--- src/rtl/clkdiv_pkg.sv ---
// Shared defaults and helpers for the multi-channel synchronous clock divider.
package clkdiv_pkg;

  localparam int DEF_CNT_WIDTH = 16;
  localparam int DEF_DIV       = 65535;

  // Channel-select width; a single channel still needs a 1-bit select.
  function automatic int chan_w(input int channels);
    return (channels > 1) ? $clog2(channels) : 1;
  endfunction

endpackage

--- src/rtl/clkdiv_channel.sv ---
// One divider channel: counter, shadow divisor, registered tick and square output.
// Tick rises D+1 enabled cycles after a period start; pending divisor swaps in only at a boundary.
module clkdiv_channel
  import clkdiv_pkg::*;
#(
  parameter int                   CNT_WIDTH   = DEF_CNT_WIDTH,
  parameter logic [CNT_WIDTH-1:0] DEFAULT_DIV = CNT_WIDTH'(DEF_DIV)
) (
  input  logic                 clock,
  input  logic                 reset,
  input  logic                 enable,
  input  logic                 clear,
  input  logic                 wr,
  input  logic [CNT_WIDTH-1:0] wr_div,
  output logic                 pend,
  output logic                 tick,
  output logic                 sq
);

  logic [CNT_WIDTH-1:0] cnt;
  logic [CNT_WIDTH-1:0] div_act;
  logic [CNT_WIDTH-1:0] div_pend;

  always_ff @(posedge clock) begin
    if (reset) begin
      cnt      <= '0;
      div_act  <= DEFAULT_DIV;
      div_pend <= '0;
      pend     <= 1'b0;
      tick     <= 1'b0;
      sq       <= 1'b0;
    end else begin
      if (clear) begin
        cnt  <= '0;
        sq   <= 1'b0;
        tick <= 1'b0;
        if (pend) begin
          div_act <= div_pend;
          pend    <= 1'b0;
        end
      end else if (enable) begin
        if (cnt == div_act) begin
          cnt  <= '0;
          tick <= 1'b1;
          sq   <= ~sq;
          if (pend) begin
            div_act <= div_pend;
            pend    <= 1'b0;
          end
        end else begin
          cnt  <= cnt + 1'b1;
          tick <= 1'b0;
        end
      end else begin
        tick <= 1'b0;
      end
      // A write is only accepted while pend is low, so it never races the swap above.
      if (wr) begin
        div_pend <= wr_div;
        pend     <= 1'b1;
      end
    end
  end

endmodule

--- src/rtl/programmable_clock_divider.sv ---
// Multi-channel synchronous divider producing enable ticks and 50% squares from one clock.
// cfg_ready is low for a channel while its previous divisor write is still pending.
module programmable_clock_divider
  import clkdiv_pkg::*;
#(
  parameter int CHANNELS    = 4,
  parameter int CNT_WIDTH   = DEF_CNT_WIDTH,
  parameter int DEFAULT_DIV = DEF_DIV,
  parameter int CHAN_W      = chan_w(CHANNELS)
) (
  input  logic                 clock,
  input  logic                 reset,
  input  logic                 enable,
  input  logic                 sync_clear,
  input  logic                 cfg_valid,
  output logic                 cfg_ready,
  input  logic [CHAN_W-1:0]    cfg_chan,
  input  logic [CNT_WIDTH-1:0] cfg_div,
  output logic [CHANNELS-1:0]  tick,
  output logic [CHANNELS-1:0]  sq
);

  logic [CHANNELS-1:0] pend;
  logic [CHANNELS-1:0] wr;

  // Selects beyond CHANNELS stay ready so such writes complete and are dropped.
  always_comb begin
    cfg_ready = 1'b1;
    for (int i = 0; i < CHANNELS; i++) begin
      if (cfg_chan == CHAN_W'(i)) cfg_ready = ~pend[i];
    end
  end

  for (genvar i = 0; i < CHANNELS; i++) begin : g_chan
    assign wr[i] = cfg_valid && cfg_ready && (cfg_chan == CHAN_W'(i));

    clkdiv_channel #(
      .CNT_WIDTH   (CNT_WIDTH),
      .DEFAULT_DIV (CNT_WIDTH'(DEFAULT_DIV))
    ) u_chan (
      .clock  (clock),
      .reset  (reset),
      .enable (enable),
      .clear  (sync_clear),
      .wr     (wr[i]),
      .wr_div (cfg_div),
      .pend   (pend[i]),
      .tick   (tick[i]),
      .sq     (sq[i])
    );
  end

endmodule

--- config.mk ---
export PLATFORM = asap7
export DESIGN_NAME = programmable_clock_divider
export DESIGN_NICKNAME = d
export VERILOG_FILES = /design/src/rtl/clkdiv_pkg.sv /design/src/rtl/clkdiv_channel.sv /design/src/rtl/programmable_clock_divider.sv
export SDC_FILE = /design/constraint.sdc
export NUM_CORES = 1
export LEC_CHECK = 0
export ABC_CLOCK_PERIOD_IN_PS = 220
export CORE_MARGIN = 2
export CORE_UTILIZATION = 55
export CORNER = BC
export CTS_CLUSTER_SIZE = 40
export DETAILED_ROUTE_END_ITERATION = 10
export DONT_BUFFER_PORTS = 1
export GPL_TIMING_DRIVEN = 0
export PLACE_DENSITY = 0.76
export SLEW_MARGIN = 30
export SYNTH_ARGS = -nofsm -noshare
export SYNTH_HDL_FRONTEND = slang
export SYNTH_SLANG_ARGS = --single-unit
--- constraint.sdc ---
# times in ps, capacitances in fF
create_clock -name clock -period 220 [get_ports clock]
set_input_delay 22 -clock clock [delete_from_list [all_inputs] [get_ports clock]]
set_output_delay 22 -clock clock [all_outputs]
set_load 0.5 [all_outputs]
==> qor.csv, run 1 <==
stage,metric,value,unit
global_route,m2_usage,0.201,
global_route,grt_first_pass_wirelength,4350,um
route,vias,9642,
sta,period_minus_slack,221,ps
synth,synth_seq_area_share,0.422,
run,maxCapViolCount,0,
synth,synth_cell_types,38,
worst_setup_path,cp-start-kind,flop,
route,wl_m3,1360,um
sta,hold_viol_final,0,
synth,synth_seq_cells,204,
clock_tree,insertion_delay,71,ps
worst_hold_path,hp-class,primary input to flop,
worst_setup_path,cp.arrival,283,ps
final_layout,final_nets,1207,
worst_setup_path,crit_fanout,4,
synth,avgSynthCellArea,0.138,um2
sta,fin_ws,-0.851,ps
worst_hold_path,hp-start,cfg_valid,
global_route,grt_pass1_vias,8468,
clock_tree,clock_path_buffers,3,
route,wl_per_cell,2.16,um
pwr,p_comb_frac,0.092,
floorplan,initial_core_util,0.565,
sta,tightest_slew,60.7,ps
final_layout,nFillCells,1174,
placed_design,pre_cts_slack,-18.7,ps
run_status,violations,setup timing,
final_layout,post-route-cell-area,162,um2
route,drc,0,
placed_design,place_inst,1135,
pwr,swShare,0.227,
route,ant_nets,0,
pwr,power.density,18000,nW/um2
sta,setup_viol,1,
route,drtIter0Drc,218,
worst_setup_path,regToRegSetupSlack,-0.9,ps
clock_tree,cts.clk_slew.worst_paths,12,ps
worst_hold_path,whs_path_depth,5,
sta,max-slew-margin-rel,0.810,
floorplan,die_area,400,um2
sta,post-route-period-util,1.00,
floorplan,die_w,20.0,um
pwr,p_leak,0.114,uW
pwr,internal_power,2260,uW
synth,synthArstFlopShare,0,
final_layout,final_cell_mix,"DFFHQNx1, BUFx2, NAND2x1, AND3x1, OA211x2",
worst_setup_path,r2r_cells,7,
clock_tree,root_buffer,BUFx4,
global_route,m3_usage,0.159,
worst_setup_path,r2r-end,g_chan[2].u_chan.sq,
synth,synth_cells,1019,
global_route,busiest_layer,M2,
route,wl_m4,320,um
global_route,use_m4,0.0224,
clock_tree,cts_buffers,24,
pwr,pwr-share-clk,0.399,
sta,whs,3.03,ps
final_layout,final_common_cell,DFFHQNx1,
placed_design,hpwl,1860,um
pwr,p_sw,665,uW
final_layout,diodes,0,
floorplan,die_h,20.0,um
sta,clock.fmax,4530,MHz
floorplan,placementRows,58,
worst_setup_path,reg2reg_from,g_chan[2].u_chan.cnt[4],
pwr,ir_worst_vdd,8.58,mV
route,drt-vias-per-instance,7.32,
floorplan,boundaryPins,32,
placed_design,numPortBuffers,0,
worst_hold_path,hold_end,g_chan[1].u_chan.div_pend[1],
route,wl,2850,um
synth,syn_nets,1042,
global_route,grt_max_degree,17,
route,wl_m2,1130,um
final_layout,drive_gt1_frac,0.460,
final_layout,fin_cells,1317,
clock_tree,cts_tree,done,
synth,ys.flop_type,DFFHQNx1,
worst_setup_path,endpoint_kind,flop,
synth,synth_area,141,um2
sta,fin_skew,4.82,ps
worst_setup_path,path_class,flop to flop,
worst_setup_path,cp_slowest_cell,DFFHQNx2,
clock_tree,cts_max_level,1,
sta,rsz0062_at_grt,true,
worst_setup_path,worst_ep_required_time,282,ps
global_route,grtUsageTotal,0.0814,
clock_tree,cts_sinks,204,
global_route,grt_overflow,0,
synth,synth_warnings,1,
route,drt_pass1_iterations,4,
placed_design,gp_congestion,0.568,
final_layout,area_delta_synth_final,15.1,%
placed_design,placed_cell_area,144,um2
worst_setup_path,crit_chain,XOR2x2 -> OR5x1 -> OR4x1 -> OR4x2 -> BUFx6f -> XNOR2x2 -> AND2x2,
sta,drv_slew,0,
worst_setup_path,max_stage_delay,48,ps
floorplan,core_area,249,um2
run_status,status,"complete, but fails checks",
pwr,pwr-share-seq,0.509,
## power groups by stage
| stage | Sequential [uW] | Clock, uW | Combinational (uW) |
|---|---|---|---|
| 2_1_floorplan | 1530 | 0 | 192 |
| 3_3_place_gp | 1530 | 0 | 211 |
| 3_5_place_dp | 1530 | 0 | 212 |
| 4_1_cts | 1490 | 1170 | 260 |
| 5_1_grt | 1490 | 1220 | 280 |
| 6_report | 1490 | 1170 | 270 |
## what timing repair did
item,in CTS,in global routing
setup buffers,17,32
hold buffers,90,3
pin swaps,11,9
hold endpoints to repair,135,4
cloned,1,0
resized for setup,18,16
setup endpoints to repair,85,78
## logic make-up (layout without fill, tap and decap cells)
family	Yosys count	in the layout	synth area share
and+or+nand+nor	388	388	0.251
AOI/OAI and AO/OA	213	213	0.168
DFF	204	204	0.422
buffers and inverters	124	306	0.0563
xor gates and xnor gates	90	90	0.103
## metal layers
metal  vias to the layer above  part of all wire
M1                        3788                 -
M2                        5233              0.40
M3                         574              0.48
M4                          47              0.11
M5                           0             0.015
M6                           0                 0
M7                           -                 0
## cell usage after synthesis, types with 31 or more instances
| cell | instances | area share |
|---|---|---|
| BUFx2 | 64 | 0.033 |
| XNOR2x2 | 59 | 0.067 |
| OA211x2 | 66 | 0.055 |
| NAND2x1 | 143 | 0.089 |
| OR2x2 | 31 | 0.019 |
| OA21x2 | 52 | 0.038 |
| AO21x1 | 37 | 0.023 |
| INVx1 | 53 | 0.016 |
| OAI21x1 | 34 | 0.028 |
| AND2x2 | 32 | 0.020 |
| AND3x1 | 80 | 0.050 |
| DFFHQNx1 | 204 | 0.42 |
## state kept, by name, indices dropped and copies added (netlist names)
signal / cells
g_chan.u_chan.tick: 4
g_chan.u_chan.div_act: 64
g_chan.u_chan.div_pend: 64
g_chan.u_chan.sq: 4
g_chan.u_chan.cnt: 64
g_chan.u_chan.pend: 4
## metrics by stage
step / total power [uW] / TNS (ps) / util
2_1_floorplan: 1720 / -3.68 / -
3_3_place_gp: 1740 / -886 / 0.579
4_1_cts: 2920 / -7.65 / 0.637
6_report: 2930 / -0.851 / 0.650
5_1_grt: 2990 / -9.49 / 0.650
3_5_place_dp: 1740 / -844 / 0.579
## critical path, delay by kind of cell (launching register included)
family | cells | cell delay, ps
xor gates and xnor gates | 2 | 44
buffers and inverters | 1 | 15
DFF | 1 | 48
and+or+nand+nor | 4 | 104
## cell type report
class	count	area (um2)	share of cell area
flip-flops and latches	204	59.7	0.368
clock buffers	43	6.05	0.0373
repair buffers	143	11.3	0.0696
well taps	116	3.38	0.0209
inverters	54	2.39	0.0147
plain buffers	66	5.63	0.0347
multi-input cells	691	73.8	0.455
## how the worst max path moves through the flow
stage / startpoint / end / slack (ps) / depth (start not counted)
floorplan: g_chan[3].u_chan.cnt[6] / g_chan[3].u_chan.cnt[15] / -3 / 6
global placement: g_chan[3].u_chan.cnt[6] / g_chan[3].u_chan.cnt[4] / -20 / 7
detailed placement: g_chan[3].u_chan.cnt[6] / g_chan[3].u_chan.cnt[10] / -19 / 7
CTS: g_chan[2].u_chan.cnt[4] / g_chan[2].u_chan.sq / -5 / 7
global route: g_chan[2].u_chan.cnt[4] / g_chan[2].u_chan.sq / -3 / 7
finish: g_chan[2].u_chan.cnt[4] / g_chan[2].u_chan.sq / -0.9 / 7
Note: power is estimated with default switching activity, not from simulation.
==> run 2: changes to the inputs <==
SKIP_CTS_REPAIR_TIMING = 1   (was default)
TNS_END_PERCENT = 10   (was default)
==> qor.csv, run 2 (synthesized netlist as in run 1, its figures left out) <==
stage,metric,value,unit,change
run_status,status,"complete, but fails checks",,
run_status,violations,setup timing,,
final_layout,fin_cells,1312,,-0.38%
floorplan,die_area,400,um2,unchanged
worst_setup_path,cp-start-kind,flop,,
sta,tightest_slew,59.8,ps,-0.918 ps
final_layout,seq_area,59.7,um2,about the same
clock_tree,cts.clk_slew.worst_paths,13,ps,about the same
pwr,p_leak,0.112,uW,-1.5%
sta,period_minus_slack,229,ps,+7.95 ps
sta,drv_slew,0,,unchanged
pwr,pwr-share-clk,0.399,,about the same
worst_setup_path,endpoint_kind,flop,,
global_route,grt_first_pass_wirelength,4050,um,-6.9%
global_route,grt_max_degree,14,,-3
worst_setup_path,crit_chain,OR4x1 -> OR5x1 -> OR3x1 -> OR3x1 -> XNOR2x1 -> AND2x4,,
placed_design,hpwl,1860,um,-0.25%
final_layout,post-route-cell-area,162,um2,about the same
placed_design,gp_congestion,0.566,,-0.35%
route,drt-vias-per-instance,7.33,,+0.14%
final_layout,multi_input_area,73.8,um2,about the same
floorplan,die_w,20.0,um,unchanged
run,maxCapViolCount,0,,unchanged
floorplan,initial_core_util,0.565,,unchanged
route,ant_nets,0,,unchanged
pwr,swShare,0.230,,+0.00262
sta,max-slew-margin-rel,0.813,,+0.00287
final_layout,drive_gt1_frac,0.461,,about the same
clock_tree,insertion_delay,75,ps,+4 ps
global_route,grt_pass1_vias,7980,,-5.8%
worst_hold_path,hp-class,primary input to flop,,
sta,clock.fmax,4370,MHz,-3.5%
placed_design,placed_cell_area,144,um2,about the same
final_layout,area_delta_synth_final,15.1,%,about the same
pwr,p_sw,676,uW,+1.7%
final_layout,final_common_cell,DFFHQNx1,,
pwr,pwr-share-seq,0.506,,-0.003
route,drc,0,,unchanged
worst_setup_path,crit_family,simple AND/OR/NAND/NOR gates,,
pwr,ir_worst_vdd,8.45,mV,-1.5%
global_route,grtUsageTotal,0.0752,,-0.00614
clock_tree,cts_tree,done,,
floorplan,placementRows,58,,unchanged
worst_setup_path,worst_ep_required_time,289,ps,+8 ps
sta,fin_skew,7.76,ps,+2.94 ps
route,wl_per_cell,2.21,um,+2.1%
clock_tree,cts_sinks,204,,unchanged
placed_design,pre_cts_slack,-29.7,ps,-11.0 ps
worst_setup_path,cp.arrival,298,ps,+16 ps
sta,setup_viol,29,,+28
route,wl_m4,326,um,+1.9%
worst_setup_path,cp_slowest_cell,DFFHQNx2,,
pwr,power.density,18100,nW/um2,+0.57%
final_layout,final_cell_mix,"DFFHQNx1, BUFx2, NAND2x1, AND3x1, OA211x2",,
sta,rsz0062_at_grt,true,,
worst_setup_path,critPathBufInv,0,,-1
final_layout,nFillCells,1168,,-0.51%
clock_tree,root_buffer,BUFx4,,
sta,hold_viol_final,0,,unchanged
route,vias,9619,,-0.24%
sta,post-route-period-util,1.04,,+0.0361
route,wl_m2,1140,um,+0.97%
final_layout,diodes,0,,unchanged
route,wl,2900,um,+1.7%
final_layout,reg.largest.list,"g_chan.u_chan.cnt (64), g_chan.u_chan.div_act (64), g_chan.u_chan.div_pend (64)",,
floorplan,die_h,20.0,um,unchanged
worst_setup_path,path_class,flop to flop,,
pwr,p_comb_frac,0.094,,+0.002
placed_design,numPortBuffers,0,,unchanged
route,wl_m3,1360,um,+0.15%
worst_setup_path,max_stage_delay,51,ps,+3 ps
clock_tree,cts_buffers,24,,unchanged
worst_setup_path,crit_path_frequent_cell,OR3x1,,
floorplan,core_area,249,um2,unchanged
placed_design,place_inst,1135,,unchanged
pwr,internal_power,2260,uW,+0.17%
clock_tree,clock_path_buffers,3,,unchanged
route,drt_pass1_iterations,4,,unchanged
floorplan,boundaryPins,32,,unchanged
clock_tree,cts_max_level,1,,unchanged
route,drtIter0Drc,218,,unchanged
global_route,grt_overflow,0,,unchanged
worst_setup_path,crit_fanout,6,,+2
final_layout,final_nets,1204,,-0.25%
sta,fin_ws,-8.80,ps,-7.95 ps
## run 2: cell types whose count changed in the layout (fill, tap and decap cells not counted), sizes merged
cell,change
CKINVDC,+1
BUF,-6
## run 2: worst min-delay path: cells and delay by family
family          cells  cell delay [ps]
compound gates      1               24
buf+inv             2               28
simple gates        2               16
## run 2: metrics by stage
stage | total power (uW) | hold WS [ps] | utilization | setup TNS [ps]
after floorplan | 1720 | 33.1 | - | -45.0
after global placement | 1740 | 33.7 | 0.579 | -1061
after detailed placement | 1740 | 33.7 | 0.579 | -1055
after CTS | 2880 | -45.8 | 0.604 | -941
after global routing | 3010 | 2.29 | 0.650 | -224
final | 2940 | 6.30 | 0.650 | -108
## run 2: power groups by stage
stage / Combinational (uW) / Clock (uW) / Sequential (uW)
after floorplan: 192 / 0 / 1530
after global placement: 211 / 0 / 1530
after detailed placement: 212 / 0 / 1530
after CTS: 213 / 1180 / 1490
after global routing: 288 / 1230 / 1490
final: 277 / 1170 / 1490
## run 2: final cells by class
type                    count  share of cell area
clock buffers              40              0.0363
plain buffers              70              0.0386
flip-flops and latches    204               0.369
repair buffers            136              0.0634
multi-input cells         691               0.455
clock inverters             1             0.00216
inverters                  54              0.0147
well taps                 116              0.0209
## run 2: worst paths after layout
path	start	endpoint	slack, ps	cells past startpoint
worst min-delay path	cfg_chan[0]	g_chan[0].u_chan.div_pend[0]	6	5
worst max-delay path	g_chan[1].u_chan.cnt[6]	g_chan[1].u_chan.cnt[15]	-9	6
worst max register to register	g_chan[1].u_chan.cnt[6]	g_chan[1].u_chan.cnt[15]	-9	6
worst min register to register	g_chan[1].u_chan.div_pend[11]	g_chan[1].u_chan.div_act[11]	47	2
## run 2: metal layers
| metal | GRT usage | share of wire | vias to the layer above |
|---|---|---|---|
| M1 | - | - | 3782 |
| M2 | 0.187 | 0.39 | 5197 |
| M3 | 0.143 | 0.47 | 564 |
| M4 | 0.0262 | 0.11 | 76 |
| M5 | 0.0111 | 0.025 | 0 |
| M6 | 0 | 0 | 0 |
| M7 | 0 | 0 | - |
==> run 3: changes to the inputs <==
CORE_UTILIZATION = 45   (was 55)
PLACE_DENSITY = default   (was 0.76)
==> qor.csv, run 3 (synthesized netlist as in run 1, its figures left out) <==
stage,metric,value,unit,change
worst_setup_path,r2r_cells,7,,+1
global_route,grt_overflow,0,,unchanged
worst_setup_path,regToRegSetupSlack,-7,ps,about the same
pwr,power.density,18100,nW/um2,-0.24%
run_status,violations,setup timing,,
sta,setup_viol,28,,-3.4%
clock_tree,root_buffer,BUFx4,,
worst_setup_path,crit_fanout,3,,-3
final_layout,final_nets,1188,,-1.3%
sta,fin_skew,5.60,ps,-2.15 ps
sta,rsz0062_at_grt,true,,
global_route,grt_max_degree,12,,-2
worst_setup_path,reg2reg_from,g_chan[2].u_chan.cnt[13],,
floorplan,initial_core_util,0.463,,-0.102
worst_setup_path,cp.arrival,289,ps,-9 ps
floorplan,placementRows,64,,+10%
worst_setup_path,path_class,flop to flop,,
clock_tree,insertion_delay,71,ps,-4 ps
pwr,fin_total_pwr,2910,uW,-1.1%
route,wl_per_cell,2.20,um,-0.37%
sta,fin_ws,-7.33,ps,+1.47 ps
floorplan,boundaryPins,32,,unchanged
clock_tree,cts_tree,done,,
placed_design,pre_cts_slack,-29.0,ps,+0.696 ps
placed_design,gp_congestion,0.559,,-1.3%
worst_hold_path,hp-class,primary input to flop,,
final_layout,diodes,0,,unchanged
sta,period_minus_slack,227,ps,-1.47 ps
floorplan,die_h,21.7,um,+8.4%
worst_setup_path,cp-start-kind,flop,,
sta,drv_slew,0,,unchanged
final_layout,final_common_cell,DFFHQNx1,,
route,vias,9327,,-3.0%
sta,post-route-period-util,1.03,,-0.00669
placed_design,numPortBuffers,0,,unchanged
route,drtIter0Drc,224,,+2.8%
route,drt-vias-per-instance,7.14,,-2.6%
global_route,grt_first_pass_wirelength,4200,um,+3.6%
worst_hold_path,hold_end,g_chan[3].u_chan.cnt[13],,
final_layout,final_cell_mix,"DFFHQNx1, BUFx2, NAND2x1, AND3x1, OA211x2",,
route,drt_pass1_iterations,4,,unchanged
global_route,grt_pass1_vias,7791,,-2.4%
pwr,ir_worst_vdd,5.91,mV,-30%
clock_tree,clock_path_buffers,3,,unchanged
placed_design,hpwl,2000,um,+7.3%
global_route,grtUsageTotal,0.0680,,-0.00726
route,wl,2870,um,-0.83%
final_layout,reg.largest.list,"g_chan.u_chan.cnt (64), g_chan.u_chan.div_act (64), g_chan.u_chan.div_pend (64)",,
run,maxCapViolCount,0,,unchanged
clock_tree,cts.clk_slew.worst_paths,12,ps,about the same
sta,max-slew-margin-rel,0.808,,-0.00526
worst_hold_path,hp-start,reset,,
clock_tree,cts_sinks,204,,unchanged
sta,tightest_slew,61.5,ps,+1.68 ps
sta,clock.fmax,4400,MHz,+0.65%
worst_hold_path,whs_path_depth,4,,-1
floorplan,die_area,471,um2,+18%
final_layout,fin_cells,1306,,-0.46%
clock_tree,cts_max_level,1,,unchanged
final_layout,drive_gt1_frac,0.454,,-0.00654
worst_setup_path,endpoint_kind,flop,,
clock_tree,cts_buffers,25,,+4.2%
floorplan,core_area,304,um2,+22%
final_layout,area_delta_synth_final,14.1,%,
route,ant_nets,0,,unchanged
sta,hold_viol_final,0,,unchanged
placed_design,place_inst,1147,,+1.1%
route,drc,0,,unchanged
floorplan,die_w,21.7,um,+8.4%
worst_setup_path,r2r-end,g_chan[2].u_chan.sq,,
worst_setup_path,worst_ep_required_time,282,ps,-7 ps
pwr,p_leak,0.111,uW,-1.1%
run_status,status,"complete, but fails checks",,
-- run 3: cell count changes in the layout (fill, tap and decap cells not counted), moves of 2 or more --
cell	previous run	this run
BUFx2	171	154
BUFx3	28	31
BUFx6f	12	9
BUFx4f	7	5
-- run 3: critical path, cell delays in order, from the launching register on --
cell and delay (ps):
DFFHQNx1 48, XOR2x2 24, OR4x1 34, OR4x1 28, OR4x2 33, BUFx6f 16
XNOR2x2 20, AND2x2 14
-- run 3: how the worst max path moves through the flow --
stage | endpoint | cells after the start | from | slack, ps
2_1_floorplan | g_chan[3].u_chan.cnt[15] | 6 | g_chan[3].u_chan.cnt[6] | -3
3_3_place_gp | g_chan[3].u_chan.cnt[7] | 7 | g_chan[3].u_chan.cnt[6] | -30
3_5_place_dp | g_chan[3].u_chan.cnt[4] | 7 | g_chan[3].u_chan.cnt[6] | -29
4_1_cts | g_chan[3].u_chan.cnt[0] | 7 | g_chan[3].u_chan.cnt[6] | -31
5_1_grt | g_chan[1].u_chan.cnt[15] | 6 | g_chan[1].u_chan.cnt[5] | -11
6_report | g_chan[2].u_chan.sq | 7 | g_chan[2].u_chan.cnt[13] | -7
-- run 3: cell type report --
class	count	area, um2
clock buffer	39	5.79
tap	128	3.73
clock inverter	1	0.0729
timing repair buffer	120	9.20
multi-input combinational	691	73.8
inverter	54	2.39
fill	1610	143
sequential	204	59.8
buffer	69	5.96
-- run 3: metrics by stage --
step                       util  instance area (um2)  hold slack [ps]  TNS (ps)
after floorplan               -                  141             33.1     -45.0
after global placement    0.476                  145             33.7     -1220
after detailed placement  0.476                  145             33.8     -1127
after CTS                 0.495                  151            -43.9     -1020
after global routing      0.528                  161           -0.141      -249
final                     0.528                  161             2.23     -82.8
-- run 3: routing by layer --
metal,routed length [um],up-vias,global-route usage
M1,-,3749,-
M2,1290,5170,0.175
M3,1300,369,0.122
M4,245,39,0.0224
M5,41,0,0.0121
M6,0,0,0
M7,0,-,0
-- run 3: power by group --
group | internal, uW | switching, uW | leakage (uW) | total (uW)
Clock | 655 | 498 | 0.00492 | 1150
Sequential | 1450 | 34.2 | 0.0319 | 1490
Combinational | 139 | 128 | 0.0741 | 267
Total | 2250 | 660 | 0.111 | 2910
